### config.mk
export PLATFORM = asap7
export DESIGN_NAME = fx3_ingress_parser
export DESIGN_NICKNAME = d
export VERILOG_FILES = /design/src/rtl/fx3_ingress_parser.sv
export SDC_FILE = /design/constraint.sdc
export NUM_CORES = 1
export LEC_CHECK = 0
export BUFFER_PORTS_ARGS = -buffer_cell BUFx2_ASAP7_75t_R
export CAP_MARGIN = 20
export CORE_MARGIN = 0.75
export CORE_UTILIZATION = 53
export CORNER = TC
export DETAILED_ROUTE_END_ITERATION = 16
export GPL_ROUTABILITY_DRIVEN = 0
export GPL_TIMING_DRIVEN = 0
export HOLD_SLACK_MARGIN = 2.0
export PLACE_DENSITY = 0.83
export SYNTH_ARGS = -nofsm -noshare
export SYNTH_HDL_FRONTEND = slang
export SYNTH_SLANG_ARGS = --single-unit
export TNS_END_PERCENT = 50
### constraint.sdc
# times in ps, capacitances in fF
create_clock -name clk -period 947 [get_ports clk]
set_input_delay 142.05 -clock clk [delete_from_list [all_inputs] [get_ports clk]]
set_output_delay 142.05 -clock clk [all_outputs]
set_load 1 [all_outputs]
### src/rtl/fx3_ingress_parser.sv
// fx3_ingress_parser: claims FX3 ingress ping-pong FIFO blocks and splits each into a header and a payload stream.
// Define FX3_PARSER_CHECKSUM_EN to expect and verify a trailing XOR checksum word after the payload.
module fx3_ingress_parser #(
   parameter logic [7:0] MAGIC = 8'hCD
) (
   input  logic        clk,
   input  logic        rst_n,
   input  logic        i_ppfifo_rdy,
   output logic        o_ppfifo_act,
   input  logic [23:0] i_ppfifo_size,
   output logic        o_ppfifo_stb,
   input  logic [31:0] i_ppfifo_data,
   output logic [7:0]  o_cmd,
   output logic [15:0] o_cmd_len,
   output logic        o_cmd_valid,
   input  logic        i_cmd_ack,
   output logic [31:0] o_data,
   output logic        o_data_valid,
   input  logic        i_data_ready,
   output logic        o_data_last,
   output logic        o_err_magic,
   output logic        o_err_len,
   output logic        o_err_csum,
   output logic [15:0] o_pkt_count
);
   localparam int unsigned DW = 32;
   localparam int unsigned SW = 24;
   localparam int unsigned LW = 16;

   typedef enum logic [2:0] {
      S_IDLE, S_WAIT, S_HEADER, S_CMD, S_PAYLOAD,
`ifdef FX3_PARSER_CHECKSUM_EN
      S_CSUM,
`endif
      S_DRAIN, S_RELEASE
   } state_e;

   state_e        state_q;
   logic          act_q, stb_q;
   logic [SW-1:0] remaining_q;
   logic [LW-1:0] pops_left_q;
   logic [7:0]    cmd_q;
   logic [LW-1:0] cmd_len_q;
   logic          cmd_valid_q;
   logic [DW-1:0] out_data_q, skid_data_q;
   logic          out_valid_q, out_last_q, skid_valid_q, skid_last_q;
   logic          err_magic_q, err_len_q;
   logic [LW-1:0] pkt_count_q;
`ifdef FX3_PARSER_CHECKSUM_EN
   logic [DW-1:0] xor_q;
   logic          err_csum_q, len_err_seen_q;
`endif

   logic [SW-1:0] rem_next_d, rem_after_hdr_d, avail_d;
   logic [LW-1:0] hdr_len_d, eff_d, pops_next_d;
   logic [1:0]    occ_next_d;
   logic          in_valid_d, in_last_d, xfer_d, len_err_d, room_d;

   // Word accounting, header clamp and output-stage occupancy
   always_comb begin
      rem_next_d      = remaining_q - SW'(stb_q);
      rem_after_hdr_d = remaining_q - SW'(1);
`ifdef FX3_PARSER_CHECKSUM_EN
      avail_d         = (rem_after_hdr_d == '0) ? '0 : rem_after_hdr_d - SW'(1);
`else
      avail_d         = rem_after_hdr_d;
`endif
      hdr_len_d       = i_ppfifo_data[15:0];
      eff_d           = (avail_d < SW'(hdr_len_d)) ? avail_d[LW-1:0] : hdr_len_d;
      len_err_d       = (eff_d != hdr_len_d);
      in_valid_d      = stb_q && (state_q == S_PAYLOAD);
      in_last_d       = (pops_left_q == LW'(1));
      pops_next_d     = pops_left_q - LW'(in_valid_d);
      xfer_d          = out_valid_q && i_data_ready;
      occ_next_d      = 2'(out_valid_q) + 2'(skid_valid_q) + 2'(in_valid_d) - 2'(xfer_d);
      room_d          = (occ_next_d < 2'd2);
   end

   always_ff @(posedge clk or negedge rst_n) begin
      if (!rst_n) begin
         state_q      <= S_IDLE;
         act_q        <= 1'b0;
         stb_q        <= 1'b0;
         remaining_q  <= '0;
         pops_left_q  <= '0;
         cmd_q        <= '0;
         cmd_len_q    <= '0;
         cmd_valid_q  <= 1'b0;
         out_data_q   <= '0;
         out_valid_q  <= 1'b0;
         out_last_q   <= 1'b0;
         skid_data_q  <= '0;
         skid_valid_q <= 1'b0;
         skid_last_q  <= 1'b0;
         err_magic_q  <= 1'b0;
         err_len_q    <= 1'b0;
         pkt_count_q  <= '0;
`ifdef FX3_PARSER_CHECKSUM_EN
         xor_q          <= '0;
         err_csum_q     <= 1'b0;
         len_err_seen_q <= 1'b0;
`endif
      end else begin
         err_magic_q <= 1'b0;
         err_len_q   <= 1'b0;
         remaining_q <= rem_next_d;
         pops_left_q <= pops_next_d;
`ifdef FX3_PARSER_CHECKSUM_EN
         err_csum_q  <= 1'b0;
         if (in_valid_d) xor_q <= xor_q ^ i_ppfifo_data;
`endif
         // Output register refills from the skid entry first so order is preserved
         if (!out_valid_q || xfer_d) begin
            if (skid_valid_q) begin
               out_valid_q  <= 1'b1;
               out_data_q   <= skid_data_q;
               out_last_q   <= skid_last_q;
               skid_valid_q <= in_valid_d;
               if (in_valid_d) begin
                  skid_data_q <= i_ppfifo_data;
                  skid_last_q <= in_last_d;
               end
            end else begin
               out_valid_q <= in_valid_d;
               out_last_q  <= in_valid_d && in_last_d;
               if (in_valid_d) out_data_q <= i_ppfifo_data;
            end
         end else if (in_valid_d) begin
            skid_valid_q <= 1'b1;
            skid_data_q  <= i_ppfifo_data;
            skid_last_q  <= in_last_d;
         end

         case (state_q)
            S_IDLE: begin
               if (i_ppfifo_rdy) begin
                  act_q   <= 1'b1;
                  state_q <= S_WAIT;
               end
            end
            S_WAIT: begin
               remaining_q <= i_ppfifo_size;
               if (i_ppfifo_size == '0) begin
                  act_q   <= 1'b0;
                  state_q <= S_RELEASE;
               end else begin
                  stb_q   <= 1'b1;
                  state_q <= S_HEADER;
               end
            end
            S_HEADER: begin
               if (i_ppfifo_data[31:24] != MAGIC) begin
                  err_magic_q <= 1'b1;
                  stb_q       <= (rem_next_d != '0);
                  state_q     <= S_DRAIN;
               end else begin
                  stb_q       <= 1'b0;
                  cmd_q       <= i_ppfifo_data[23:16];
                  cmd_len_q   <= eff_d;
                  cmd_valid_q <= 1'b1;
                  err_len_q   <= len_err_d;
                  pops_left_q <= eff_d;
                  pkt_count_q <= pkt_count_q + LW'(1);
`ifdef FX3_PARSER_CHECKSUM_EN
                  xor_q          <= i_ppfifo_data;
                  len_err_seen_q <= len_err_d;
`endif
                  state_q     <= S_CMD;
               end
            end
            S_CMD: begin
               if (i_cmd_ack) begin
                  cmd_valid_q <= 1'b0;
                  if (cmd_len_q != '0) begin
                     stb_q   <= 1'b1;
                     state_q <= S_PAYLOAD;
                  end else begin
`ifdef FX3_PARSER_CHECKSUM_EN
                     stb_q   <= len_err_seen_q ? (rem_next_d != '0) : 1'b1;
                     state_q <= len_err_seen_q ? S_DRAIN : S_CSUM;
`else
                     stb_q   <= (rem_next_d != '0);
                     state_q <= S_DRAIN;
`endif
                  end
               end
            end
            S_PAYLOAD: begin
               // Pop only when the word is guaranteed a slot even if the consumer stalls
               stb_q <= (pops_next_d != '0) && room_d;
               if (xfer_d && out_last_q) begin
`ifdef FX3_PARSER_CHECKSUM_EN
                  stb_q   <= len_err_seen_q ? (rem_next_d != '0) : 1'b1;
                  state_q <= len_err_seen_q ? S_DRAIN : S_CSUM;
`else
                  stb_q   <= (rem_next_d != '0);
                  state_q <= S_DRAIN;
`endif
               end
            end
`ifdef FX3_PARSER_CHECKSUM_EN
            S_CSUM: begin
               err_csum_q <= (i_ppfifo_data != xor_q);
               stb_q      <= (rem_next_d != '0);
               state_q    <= S_DRAIN;
            end
`endif
            S_DRAIN: begin
               if (rem_next_d == '0) begin
                  stb_q   <= 1'b0;
                  act_q   <= 1'b0;
                  state_q <= S_RELEASE;
               end else begin
                  stb_q <= 1'b1;
               end
            end
            S_RELEASE: state_q <= S_IDLE;
            default:   state_q <= S_IDLE;
         endcase
      end
   end

   assign o_ppfifo_act = act_q;
   assign o_ppfifo_stb = stb_q;
   assign o_cmd        = cmd_q;
   assign o_cmd_len    = cmd_len_q;
   assign o_cmd_valid  = cmd_valid_q;
   assign o_data       = out_data_q;
   assign o_data_valid = out_valid_q;
   assign o_data_last  = out_last_q;
   assign o_err_magic  = err_magic_q;
   assign o_err_len    = err_len_q;
   assign o_pkt_count  = pkt_count_q;
`ifdef FX3_PARSER_CHECKSUM_EN
   assign o_err_csum   = err_csum_q;
`else
   assign o_err_csum   = 1'b0;
`endif

endmodule

# ---- After elaboration in Yosys (flattened, before gate mapping)
# Index checks and enable logic that the tools add are counted.
dict set report word_totals {
  input_bits 61
  out_inout_bits 80
  wordCells 110
  reg_bits 156
}
dict set report op_classes {
  add_sub_neg 7
  n_bitwise 1
  eq_ne 16
  n_reduce_logical 24
  muxes 43
  n_lt_le_gt_ge 2
}
# operator n
set op_table {}
lappend op_table {{$mux W32} 5}
lappend op_table {{$logic_not A24 Y1} 2}
lappend op_table {{$mux W16} 3}
lappend op_table {{$reduce_bool A16 Y1} 2}
lappend op_table {{$lt A24 B16 Y1} 1}
lappend op_table {{$mux W1} 24}
lappend op_table {{$mux W24} 1}
lappend op_table {{$reduce_bool A24 Y1} 1}
lappend op_table {{$sub A24 B1 Y24} 1}
lappend op_table {{$sub A24 B1 Y24 const B} 1}
lappend op_table {{$mux W3} 6}
lappend op_table {{$pmux W3 S6} 1}
lappend op_table {{$add A16 B1 Y16 const B} 1}
lappend op_table {{$eq A16 B1 Y1 const B} 1}
lappend op_table {{$ne A16 B16 Y1} 1}
lappend op_table {{$sub A16 B1 Y16} 1}
lappend op_table {{$ne A2 B2 Y1 const B} 7}
lappend op_table {{$ne A8 B8 Y1 const B} 1}
lappend op_table {{$reduce_and A4 Y1} 2}
lappend op_table {{$eq A3 B2 Y1 const B} 2}
lappend op_table {{$eq A3 B3 Y1 const B} 2}
lappend op_table {{$reduce_and A3 Y1} 2}
lappend op_table {{$reduce_bool A2 Y1} 3}
lappend op_table {{$logic_and A1 B1 Y1} 5}
lappend op_table {{16 further kinds} 17}

# ---- Logic depth before layout (Yosys ltp)
# Gate-level depths: netlist (run 1).
dict set report depth {
  ltp_word 8
  depth_mapped 12
  depth_no_buf 8
}

# ---- Worst setup path after synthesis (run 1)
# OpenSTA, ideal clock, no wires.
dict set report synth_path {
  path_type {reg2reg}
  start {register remaining_q[4]}
  end {register pops_left_q[11]}
  synth_period_minus_slack_ps 463.6
  n_path_buf 1
  path_stages_with_launch 10
  setup_ps 19.2
  arrival_time_ps 444.4
  setup_slack_ps 483.4
  required_ps 927.8
  path_cell_list {DFFASRHQNx1 > AND3x2 > AND4x1 > XNOR2x2 > XNOR2x2 > OR4x2 > AOI211x1 > BUFx6f > OA31x2 > OA31x2}
}
dict set report synth_between {
  elab_chain_len 5
}
# element line_no
set synth_lines {}
lappend synth_lines {{start: declaration} 40} ;# logic [SW-1:0] remaining_q;
lappend synth_lines {{start signal: assignment} 106} ;# remaining_q <= rem_next_d;
lappend synth_lines {{start signal: assignment} 142} ;# remaining_q <= i_ppfifo_size;
lappend synth_lines {{$sub A24 B1 Y24 (*)} 62} ;# rem_after_hdr_d = remaining_q - SW'(1);
lappend synth_lines {{$lt A24 B16 Y1} 69} ;# eff_d = (avail_d < SW'(hdr_len_d)) ? avail_d[LW-1:0] : hdr_len_d;
lappend synth_lines {{$mux W16 (*)} 69}
lappend synth_lines {{$mux W16 (*)} 152} ;# if (i_ppfifo_data[31:24] != MAGIC) begin
lappend synth_lines {{$mux W16 (*)} 134} ;# case (state_q)
lappend synth_lines {{end signal: assignment} 107} ;# pops_left_q <= pops_next_d;
lappend synth_lines {{end: declaration} 41} ;# logic [LW-1:0] pops_left_q;
# Mark *: on every way between the ends. The rest lies on a longest branch, timed or not.
# A chain may end at the register's enable or synchronous reset.

# ---- Worst setup path in the final report (run 1)
dict set report layout_path {
  start {register remaining_q[7]}
  end {register cmd_len_q[6] (netlist: o_cmd_len[6])}
}
dict set report layout_between {
  elab_chain_len 3
}
# element line_no
set layout_lines {}
lappend layout_lines {{$sub A24 B1 Y24} 62}
lappend layout_lines {{$lt A24 B16 Y1} 69}
lappend layout_lines {{$mux W16} 69}
lappend layout_lines {{end signal: assignment} 87} ;# cmd_len_q <= '0;
lappend layout_lines {{end signal: assignment} 159} ;# cmd_len_q <= eff_d;
lappend layout_lines {{end: declaration} 43} ;# logic [LW-1:0] cmd_len_q;
# No other way between the ends.

==> metrics.md, run 1 <==
| Metric | Value |
|---|---|
| Status | finished, final reports clean |
| Synthesized area per cell | 0.146 um2 |
| Buf/Inv on CP | 2 |
| Synth unique cells | 45 |
| Part of the power in combinational logic | 47.4% |
| Fin. Hold Viols | 0 |
| Number of global-route vias before repair | 9652 |
| Crit start category | flop |
| Sequential Power Share | 34.1% |
| Synth Instances | 996 |
| Yosys top cell by area | DFFASRHQNx1 |
| Root Buffer Master | BUFx4 |
| Fillcell total | 1393 |
| Clk sinks | 156 |
| Post-cts hold buffer count | 0 |
| Crit-path slowest cell | DFFASRHQNx1 |
| Ports | 141 |
| Post-DRT Antenna Nets | 0 |
| Synth Register Bits | 156 |
| Max Cap Violations | 0 |
| CTS tree | done |
| Layout area overhead | 19.3% |
| Sequential cell area | 59.1 um2 |
| Crit share post-route | 54.5% |
| Area occupied by multi-input gates | 76.0 um2 |
| Crit Path Class | reg -> reg |
| CTS resizes | 0 |
| Routed vias/inst | 7.49 |
| Minimum clock period | 516 ps |
| Leakage | 129 nW |
| RSZ-0062 raised after global routing | no |
| Fmax | 1.94 GHz |
| Slew HR | 63.4% |
| HPWL Detailed | 2490 um |
| First-pass GRT wire length | 4890 um |
| Post-Syn Area | 145 um2 |
| Core ar. | 272 um2 |
| Hold Slack | 57.0 ps |
| Top cells by area, synth | DFFASRHQNx1 (41%), OA31x2 (7.1%), XNOR2x2 (4.3%) |
| Die footprint | 326 um2 |
| Antenna cells | 0 |
| CTS buffer count | 17 |
| Worst EP required | 1011 ps |
| Clock power frac | 18.4% |
| Cell Pwr Density | 5680 mW/mm2 |
| # setup viols final | 0 |
| DRT iter0 DRCs | 284 |
| Die Y | 18.1 um |
| Via Count | 10830 |
| Maximum number of pins on one net before global-route repair | 59 |
| Final Skew | 6.74 ps |
| Overflow after GRT | 0 |
| Net Sw Frac | 39.3% |
| Critical Path, Cell by Cell | AND4x1 -> BUFx2 -> AND3x2 -> XNOR2x2 -> XNOR2x2 -> OR4x2 -> AOI211x1 -> BUFx6f -> OA31x2 -> OA31x2 |
| Fin Setup TNS | 0 ps |
| CP peak stage delay | 82 ps |
| Internal power | 597 uW |
| Final nets | 1372 |
| # rows | 61 |
| DRC | 0 |
| Worst-path maximum fanout | 10 |
| H-tree levels | 4 |
| Final instance area | 173 um2 |
| Setup ws final | 431 ps |
| Post-DP Area | 167 um2 |
| Clock buffer depth | 2 |
| Share of cells above drive strength 1 | 36.4% |
| Routed WL per cell | 2.20 um |
| Reg clk slew, reported paths | 19 ps |
| Worst slew pin tran | 117 ps |
| Seq/Total Area, Yosys | 40.7% |
| Maximum resistive drop on vdd | 3.04 mV |
| Worst EP arrival | 581 ps |
| Post-CTS Setup Bufs | 0 |
| Synth top area share | 40.7% |
| Sw power | 387 uW |
| Number of port buffers | 139 |
| DRT Pass-1 Iters | 4 |
| Slew Viols, Final | 0 |
| Initial Utilization | 53.5% |
| Top Family by Delay on Critical Path | simple AND/OR/NAND/NOR gates |
| Global Route Usage Sum | 11.8% |
| Tightest Hold Check Type | reg -> reg |
| Worst-Skew Late Latency | 86 ps |
| Setup WS pre-CTS | 445 ps |
| Total Routed Length | 3180 um |
| CP endpoint kind | flop |
| Die width | 18.1 um |
| Yosys warns | 1 |
## stage by stage
step                      total power [mW]  std cells  util (%)
after floorplan                      0.718       1151         -
after detailed placement             0.803       1414      61.3
after global placement               0.796       1412      61.0
after CTS                            0.983       1446      63.7
final                                0.985       1446      63.7
after global routing                  1.02       1446      63.7
## worst register-to-register path: stages (launching register included)
cell and delay, ps:
DFFASRHQNx1 82, AND4x1 45, BUFx2 37, AND3x2 44, XNOR2x2 41, XNOR2x2 27
OR4x2 51, AOI211x1 61, BUFx6f 41, OA31x2 38, OA31x2 29
## layout make-up
class | instances | share of cell area [%]
flip-flops and latches | 156 | 34.1
repair buffers | 141 | 6.36
tie cells | 157 | 3.96
inverters | 118 | 2.98
clock buffers | 18 | 2.04
well taps | 122 | 2.05
clock inverters | 14 | 1.79
multi-input cells | 659 | 43.8
plain buffers | 61 | 2.95
## synth_stat cells (all sizes together)
cell type,n
AND2,38
AO31,3
OR5,6
TIELO,1
NAND2,64
AO21,67
OA22,2
AOI22,3
XOR2,26
AOI211,1
OAI22,3
INV,118
DFFASRHQN,156
OR3,21
AO221,1
OA21,16
AO22,5
OAI21,16
AND3,46
AND5,19
AO32,1
TIEHI,1
AOI21,43
OA211,39
OR2,26
BUF,61
XNOR2,41
AO211,1
AND4,43
OR4,18
NOR3,2
NAND3,6
OA31,47
MAJ,4
NOR2,51
## metal layers
layer  wire [um]  global-route usage (%)  up-vias
M1             -                       -     3919
M2          1050                    27.9     5961
M3          1620                    24.8      846
M4           431                    2.50      104
M5            79                    2.33        0
M6             0                       0        0
M7             0                       0        -
## sequential cells by signal (all words and copies together) (netlist names), 3 cells and up
name	count
o_cmd	8
o_cmd_len	16
o_data	32
o_pkt_count	16
pops_left_q	16
remaining_q	24
skid_data_q	32
state_q	3
## cells in the final DEF, fill, tap and decap left out, types with 4 or more instances in the layout
| cell type | synthesis | layout |
|---|---|---|
| AND2x2 | 38 | 38 |
| AND3x1 | 44 | 44 |
| AND4x1 | 38 | 38 |
| AND4x2 | 5 | 5 |
| AND5x1 | 18 | 18 |
| AO21x1 | 67 | 67 |
| AO22x1 | 5 | 5 |
| AOI21x1 | 43 | 43 |
| BUFx10 | 0 | 16 |
| BUFx2 | 49 | 187 |
| BUFx3 | 4 | 4 |
| BUFx6f | 4 | 4 |
| DFFASRHQNx1 | 156 | 156 |
| INVx1 | 118 | 118 |
| MAJx2 | 4 | 4 |
| NAND2x1 | 64 | 64 |
| NAND3x1 | 6 | 6 |
| NOR2x1 | 51 | 51 |
| OA211x2 | 39 | 39 |
| OA21x2 | 16 | 16 |
| OA31x2 | 47 | 47 |
| OAI21x1 | 16 | 16 |
| OR2x2 | 26 | 26 |
| OR3x1 | 21 | 21 |
| OR4x1 | 17 | 17 |
| OR5x1 | 6 | 6 |
| TIEHIx1 | 1 | 156 |
| XNOR2x2 | 39 | 39 |
| XOR2x2 | 24 | 24 |
## worst paths after layout
path / startpoint / end / slack, ps / cells after the start
worst max-delay path: remaining_q[7] / o_cmd_len[6] / 431 / 10
worst min-delay path: o_data[5] / o_data[5] / 57 / 1
worst max register to register: remaining_q[7] / o_cmd_len[6] / 431 / 10
worst min register to register: o_data[5] / o_data[5] / 57 / 1
max in group asynchronous: rst_n / remaining_q[21] / 702 / 3
min in group asynchronous: rst_n / skid_data_q[28] / 70 / 1
## cell families after synthesis
logic type | Yosys count | share of synthesized area (%)
simple gates | 340 | 22.2
fa+ha+maj | 4 | 0.361
buf+inv | 179 | 7.07
flops | 156 | 40.7
other cells | 2 | 0.0601
xor+xnor | 67 | 7.43
compound gates | 248 | 22.3
## power by group through the flow
stage | clock network (mW) | registers, mW | logic (mW)
final | 0.181 | 0.336 | 0.467
after global routing | 0.189 | 0.340 | 0.486
after CTS | 0.182 | 0.336 | 0.465
after detailed placement | 0 | 0.340 | 0.463
after global placement | 0 | 0.340 | 0.456
after floorplan | 0 | 0.332 | 0.386
Power figures use the tool's default switching activity.
==> run 2, diff against run 1 <==
==> constraint.sdc (replaced) <==
# times in ps, capacitances in fF
create_clock -name clk -period 506 [get_ports clk]
set_input_delay 75.9 -clock clk [delete_from_list [all_inputs] [get_ports clk]]
set_output_delay 75.9 -clock clk [all_outputs]
set_load 1 [all_outputs]
==> run 2 against run 1 <==
Combinational power rose by 90%; hold slack got worse by 48 ps; final cell count rose by 0.62%; critical path depth did not move; via count fell by 0.15%; highest routed layer unchanged.
==> metrics.md, run 2 (same netlist as run 1, synthesis figures left out) <==
| Metric | Value |
|---|---|
| DR WL M3 | 1620 um (+0.12%) |
| Hold Slack | 9.15 ps (-47.8 ps) |
| CTS buffer count | 17 (unchanged) |
| Worst setup path end | o_cmd_len[5] |
| Die footprint | 326 um2 (unchanged) |
| Fillcell total | 1390 (-0.22%) |
| Number of port buffers | 139 (unchanged) |
| Worst EP arrival | 562 ps (-19 ps) |
| DR top layer | M5 |
| RSZ-0062 raised after global routing | no |
| Worst slew pin tran | 124 ps (+6.67 ps) |
| Antenna cells | 0 (unchanged) |
| Leakage | 130 nW (+0.99%) |
| H-tree levels | 4 (unchanged) |
| Global Route Usage Sum | 11.8% (about the same) |
| Ports | 141 (unchanged) |
| Worst r2r src | remaining_q[7] |
| Commonest non-fill, non-tap cell in the layout | BUFx2 |
| Crit share post-route | 98.3% (+44 points) |
| Reg2reg end | o_cmd_len[5] |
| Initial Utilization | 53.5% (unchanged) |
| Final nets | 1381 (+0.66%) |
| Crit start category | flop |
| Setup ws final | 8.39 ps (-422 ps) |
| R2r worst-path depth | 10 (unchanged) |
| Via Count | 10814 (-0.15%) |
| Area occupied by multi-input gates | 76.0 um2 (unchanged) |
| Clk sinks | 156 (unchanged) |
| Maximum resistive drop on vdd | 5.70 mV (+87%) |
| Cell Pwr Density | 10600 mW/mm2 (+87%) |
| Reg clk slew, reported paths | 19 ps (about the same) |
| Max Cap Violations | 0 (unchanged) |
| HPWL Detailed | 2490 um (unchanged) |
| Crit-path slowest cell | DFFASRHQNx1 |
| Core ar. | 272 um2 (unchanged) |
| DRT Pass-1 Iters | 4 (unchanged) |
| Placed cells | 1414 (unchanged) |
| Clock buffer depth | 2 (unchanged) |
| Slew HR | 61.3% (-2.1 points) |
| Tightest Hold Check Type | in -> reg |
| Crit Path Class | reg -> reg |
| Post-route insts no fill | 1455 (+0.62%) |
| Setup WS pre-CTS | 3.53 ps (-441 ps) |
| Share of cells above drive strength 1 | 36.8% (+0.43 points) |
| Worst-Skew Late Latency | 87 ps (about the same) |
| Top Family by Delay on Critical Path | simple AND/OR/NAND/NOR gates |
| Status | finished, final reports clean |
| Maximum number of pins on one net before global-route repair | 59 (unchanged) |
| DRC | 0 (unchanged) |
| Reg2reg setup slack | 8 ps (-422 ps) |
| Fin. Hold Viols | 0 (unchanged) |
| Number of global-route vias before repair | 9664 (+0.12%) |
| Fin Setup TNS | 0 ps (unchanged) |
| Worst-path maximum fanout | 10 (unchanged) |
| Wl on M2 | 1060 um (+0.57%) |
| WL M4 | 431 um (unchanged) |
| Commonest cells after routing, fill and taps aside | BUFx2 (187), DFFASRHQNx1 (156), TIEHIx1 (156), INVx1 (118), AO21x1 (67) |
| Slew Viols, Final | 0 (unchanged) |
| Fmax | 2.01 GHz (+3.8%) |
| CTS tree | done |
| CP peak stage delay | 77 ps (-5 ps) |
| Routed vias/inst | 7.43 (-0.77%) |
| Layout area overhead | 19.8% |
| Buf/Inv on CP | 2 (unchanged) |
| Root Buffer Master | BUFx4 |
| Overflow after GRT | 0 (unchanged) |
| # rows | 61 (unchanged) |
| Die Y | 18.1 um (unchanged) |
| Die width | 18.1 um (unchanged) |
| Total Routed Length | 3190 um (+0.28%) |
| Minimum clock period | 498 ps (-18.9 ps) |
| Routed WL per cell | 2.19 um (-0.34%) |
| DRT iter0 DRCs | 291 (+2.5%) |
| CP endpoint kind | flop |
| Final Skew | 7.29 ps (+0.554 ps) |
| Crit. path cell count | 10 (unchanged) |
| Post-DRT Antenna Nets | 0 (unchanged) |
| First-pass GRT wire length | 4890 um (unchanged) |
| # setup viols final | 0 (unchanged) |
| Critical Path, Cell by Cell | BUFx3 -> AND4x1 -> AND4x1 -> XNOR2x2 -> XNOR2x2 -> OR4x2 -> AOI21x1 -> BUFx3 -> OA31x2 -> OA31x2 |
| Sequential cell area | 59.1 um2 (unchanged) |
| Worst EP required | 571 ps (-441 ps) |
| Critical Path Start | remaining_q[7] |
[run 2: cell types whose count changed in the layout (fill, tap and decap cells not counted)]
cell / delta
BUFx6f: +1
BUFx3: +8
[run 2: repair_timing]
| action | in CTS | in global routing |
|---|---|---|
| endpoints found under the setup margin | 6 | 20 |
| hold endpoints to repair | 0 | 2 |
| hold buffers | 0 | 1 |
| pin swaps | 1 | 0 |
| setup buffers | 1 | 7 |
| gates resized for setup | 0 | 1 |
[run 2: area by class of cell]
cell class | count | area share [%]
Multi-Input combinational cell | 659 | 43.6
Sequential cell | 156 | 33.9
Timing Repair Buffer | 150 | 6.81
Tie cell | 157 | 3.94
Inverter | 118 | 2.96
Buffer | 61 | 2.94
Tap cell | 122 | 2.04
Clock buffer | 18 | 2.03
Clock inverter | 14 | 1.78
[run 2: worst reg2reg max path, stage delays in order (launching register included)]
cell,delay (ps)
DFFASRHQNx1,77
BUFx3,28
AND4x1,31
AND4x1,47
XNOR2x2,41
XNOR2x2,43
OR4x2,56
AOI21x1,42
BUFx3,42
OA31x2,40
OA31x2,30
[run 2: worst min-delay path by stage]
stage / start / end / cells past startpoint
2_1_floorplan: rst_n / o_cmd[0] / 0
3_3_place_gp: o_data[6] / o_data[6] / 1
3_5_place_dp: o_data[21] / o_data[21] / 1
4_1_cts: rst_n / skid_data_q[28] / 1
5_1_grt: i_ppfifo_size[12] / remaining_q[12] / 3
6_report: i_ppfifo_size[12] / remaining_q[12] / 3
[run 2: metrics by stage]
step           cell area [um2]  total power, mW  utilization [%]
2_1_floorplan              152             1.34                -
3_3_place_gp               166             1.49             61.0
3_5_place_dp               167             1.50             61.3
4_1_cts                    174             1.84             63.8
5_1_grt                    174             1.91             64.1
6_report                   174             1.86             64.1
[run 2: metal layers]
layer	up-vias	GRT usage [%]
M1	3937	-
M2	5880	27.8
M3	893	24.8
M4	104	2.50
M5	0	2.33
M6	0	0
M7	-	0
[run 2: where the power goes]
part	internal, mW	switching [mW]	leakage (nW)
Combinational	0.445	0.443	94.5
Clock	0.166	0.174	7.52
Sequential	0.517	0.111	27.8
==> run 3, diff against run 2 <==
--- a/config.mk
+++ b/config.mk
@@ -7,6 +7,7 @@
 export LEC_CHECK = 0
 export BUFFER_PORTS_ARGS = -buffer_cell BUFx2_ASAP7_75t_R
 export CAP_MARGIN = 20
+export CORE_ASPECT_RATIO = 0.9
 export CORE_MARGIN = 0.75
 export CORE_UTILIZATION = 53
 export CORNER = TC
==> run 3 against run 2 <==
Maximum frequency increased by 0.71%; utilization increased by 1.0 points; final area increased by 0.18%; non-clock buffer count unchanged; flip-flop and latch count unchanged; highest routed layer unchanged.
==> metrics.md, run 3 (same netlist as run 1, synthesis figures left out) <==
| Metric | Value |
|---|---|
| Final nets | 1381 (unchanged) |
| Sequential Power Share | 33.6% (-0.2 points) |
| CTS tree | done |
| Hold Slack | 2.89 ps (-6.25 ps) |
| Slew HR | 53.9% (-7.4 points) |
| Critical Path Start | remaining_q[5] |
| Net Sw Frac | 39.6% (+0.39 points) |
| # setup viols final | 0 (unchanged) |
| Root Buffer Master | BUFx4 |
| Sw power | 741 uW (+1.9%) |
| Slew Viols, Final | 0 (unchanged) |
| Commonest cells after routing, fill and taps aside | BUFx2 (188), DFFASRHQNx1 (156), TIEHIx1 (156), INVx1 (118), AO21x1 (67) |
| Ports | 141 (unchanged) |
| Post-route insts no fill | 1447 (-0.55%) |
| Crit start category | flop |
| Clk sinks | 156 (unchanged) |
| Post-DRT Antenna Nets | 0 (unchanged) |
| Worst slew pin tran | 147 ps (+23.6 ps) |
| Clock power frac | 18.9% (+0.6 points) |
| Wl on M2 | 1160 um (+9.8%) |
| Layout area overhead | 20.1% |
| Minimum clock period | 494 ps (-3.48 ps) |
| # rows | 57 (-6.6%) |
| DR WL M3 | 1600 um (-1.2%) |
| Worst EP arrival | 561 ps (-2 ps) |
| Maximum resistive drop on vdd | 3.60 mV (-37%) |
| Status | finished, final reports clean |
| Pwr Total | 1.87 mW (+0.86%) |
| CTS buffer count | 17 (unchanged) |
| Leakage | 130 nW (+0.24%) |
| Worst r2r src | remaining_q[5] |
| DRT Pass-1 Iters | 4 (unchanged) |
| Routed WL per cell | 2.26 um (+2.9%) |
| Worst-Skew Late Latency | 88 ps (about the same) |
| RSZ-0062 raised after global routing | no |
| Die footprint | 326 um2 (about the same) |
| Share of cells above drive strength 1 | 36.8% (unchanged) |
| Routed vias/inst | 7.58 (+2.0%) |
| Number of port buffers | 139 (unchanged) |
| Number of global-route vias before repair | 9778 (+1.2%) |
| Die Y | 17.2 um (-4.7%) |
| Total Routed Length | 3260 um (+2.3%) |
| Fmax | 2.02 GHz (+0.71%) |
| WL M4 | 429 um (-0.46%) |
| DRT iter0 DRCs | 283 (-2.7%) |
| Reg clk slew, reported paths | 18 ps (about the same) |
| Internal power | 1.13 mW (+0.21%) |
| Cell Pwr Density | 10700 mW/mm2 (+0.68%) |
| Core ar. | 268 um2 (-1.4%) |
| Max Cap Violations | 0 (unchanged) |
| DR top layer | M5 |
| H-tree levels | 4 (unchanged) |
| Final Skew | 7.08 ps (-0.216 ps) |
| Fin. Hold Viols | 0 (unchanged) |
| Crit Path Class | reg -> reg |
| Fin Setup TNS | 0 ps (unchanged) |
| Clock buffer depth | 2 (unchanged) |
| Via Count | 10972 (+1.5%) |
| Worst EP required | 572 ps (+2 ps) |
| Crit share post-route | 97.7% (-0.69 points) |
| Maximum number of pins on one net before global-route repair | 58 (-1.7%) |
| Antenna cells | 0 (unchanged) |
| Initial Utilization | 54.2% (+0.74 points) |
| Part of the power in combinational logic | 47.6% (-0.3 points) |
| CP endpoint kind | flop |
| Tightest Hold Check Type | in -> async |
| First-pass GRT wire length | 5050 um (+3.3%) |
| Commonest non-fill, non-tap cell in the layout | BUFx2 |
| DRC | 0 (unchanged) |
| Worst-path maximum fanout | 10 (unchanged) |
| Placed cells | 1406 (-0.57%) |
| Overflow after GRT | 0 (unchanged) |
| Die width | 19.0 um (+5.0%) |
| HPWL Detailed | 2510 um (+0.59%) |
| Global Route Usage Sum | 12.0% (+0.23 points) |
==> run 3: timing repair <==
| action | 4_1_cts | 5_1_grt |
|---|---|---|
| pin swaps | 1 | 0 |
| hold buffers | 0 | 2 |
| endpoints found under the hold margin | 0 | 2 |
| setup buffers | 1 | 6 |
| endpoints found under the setup margin | 3 | 20 |
| gates resized for setup | 0 | 1 |
| cloned | 0 | 0 |
==> run 3: worst max-delay path, stage by stage, from the launching register on <==
cell and delay, ps:
DFFASRHQNx1 80, AND4x1 42, BUFx2 38, AND3x2 44
XNOR2x2 41, XNOR2x2 27, OR4x2 50, AOI21x1 41
BUFx3 42, OA31x2 38, OA31x2 28
==> run 3: layer usage <==
layer,global-route usage [%],up-vias
M7,0,-
M6,0,0
M5,2.25,0
M4,2.79,93
M3,24.4,946
M2,29.2,5995
M1,-,3938
==> run 3: power by group through the flow <==
stage          clock (mW)  sequential [mW]  combinational (mW)
3_3_place_gp            0            0.636               0.856
6_report            0.353            0.628               0.890
4_1_cts             0.355            0.629               0.872
3_5_place_dp            0            0.637               0.867
2_1_floorplan           0            0.621               0.722
5_1_grt             0.365            0.636               0.928
==> run 3: final cells by class <==
| cell class | instances | area [um2] |
|---|---|---|
| Tap cell | 114 | 3.32 |
| Fill cell | 1294 | 93.8 |
| Multi-Input combinational cell | 659 | 76.0 |
| Clock buffer | 18 | 3.54 |
| Clock inverter | 14 | 3.66 |
| Sequential cell | 156 | 59.1 |
| Timing Repair Buffer | 150 | 11.9 |
| Inverter | 118 | 5.16 |
| Tie cell | 157 | 6.87 |
| Buffer | 61 | 5.13 |
==> run 3: path summary, 6_finish.rpt <==
| path | endpoint | slack, ps | cells after the start |
|---|---|---|---|
| min reg2reg | o_data[5] | 57 | 1 |
| min | o_pkt_count[14] | 3 | 1 |
| max | pops_left_q[6] | 12 | 10 |
| max in group asynchronous | o_data[11] | 368 | 2 |
| max reg2reg | pops_left_q[6] | 12 | 10 |
| min in group clk | skid_data_q[29] | 9 | 2 |
==> run 3: metrics by stage <==
step | utilization (%) | setup slack, ps | instance area [um2]
final | 65.1 | 11.9 | 175
after global routing | 65.1 | 1.80 | 175
after CTS | 64.8 | 1.76 | 174
after detailed placement | 62.1 | 4.77 | 167
after global placement | 61.7 | 8.18 | 166
after floorplan | - | 42.4 | 152
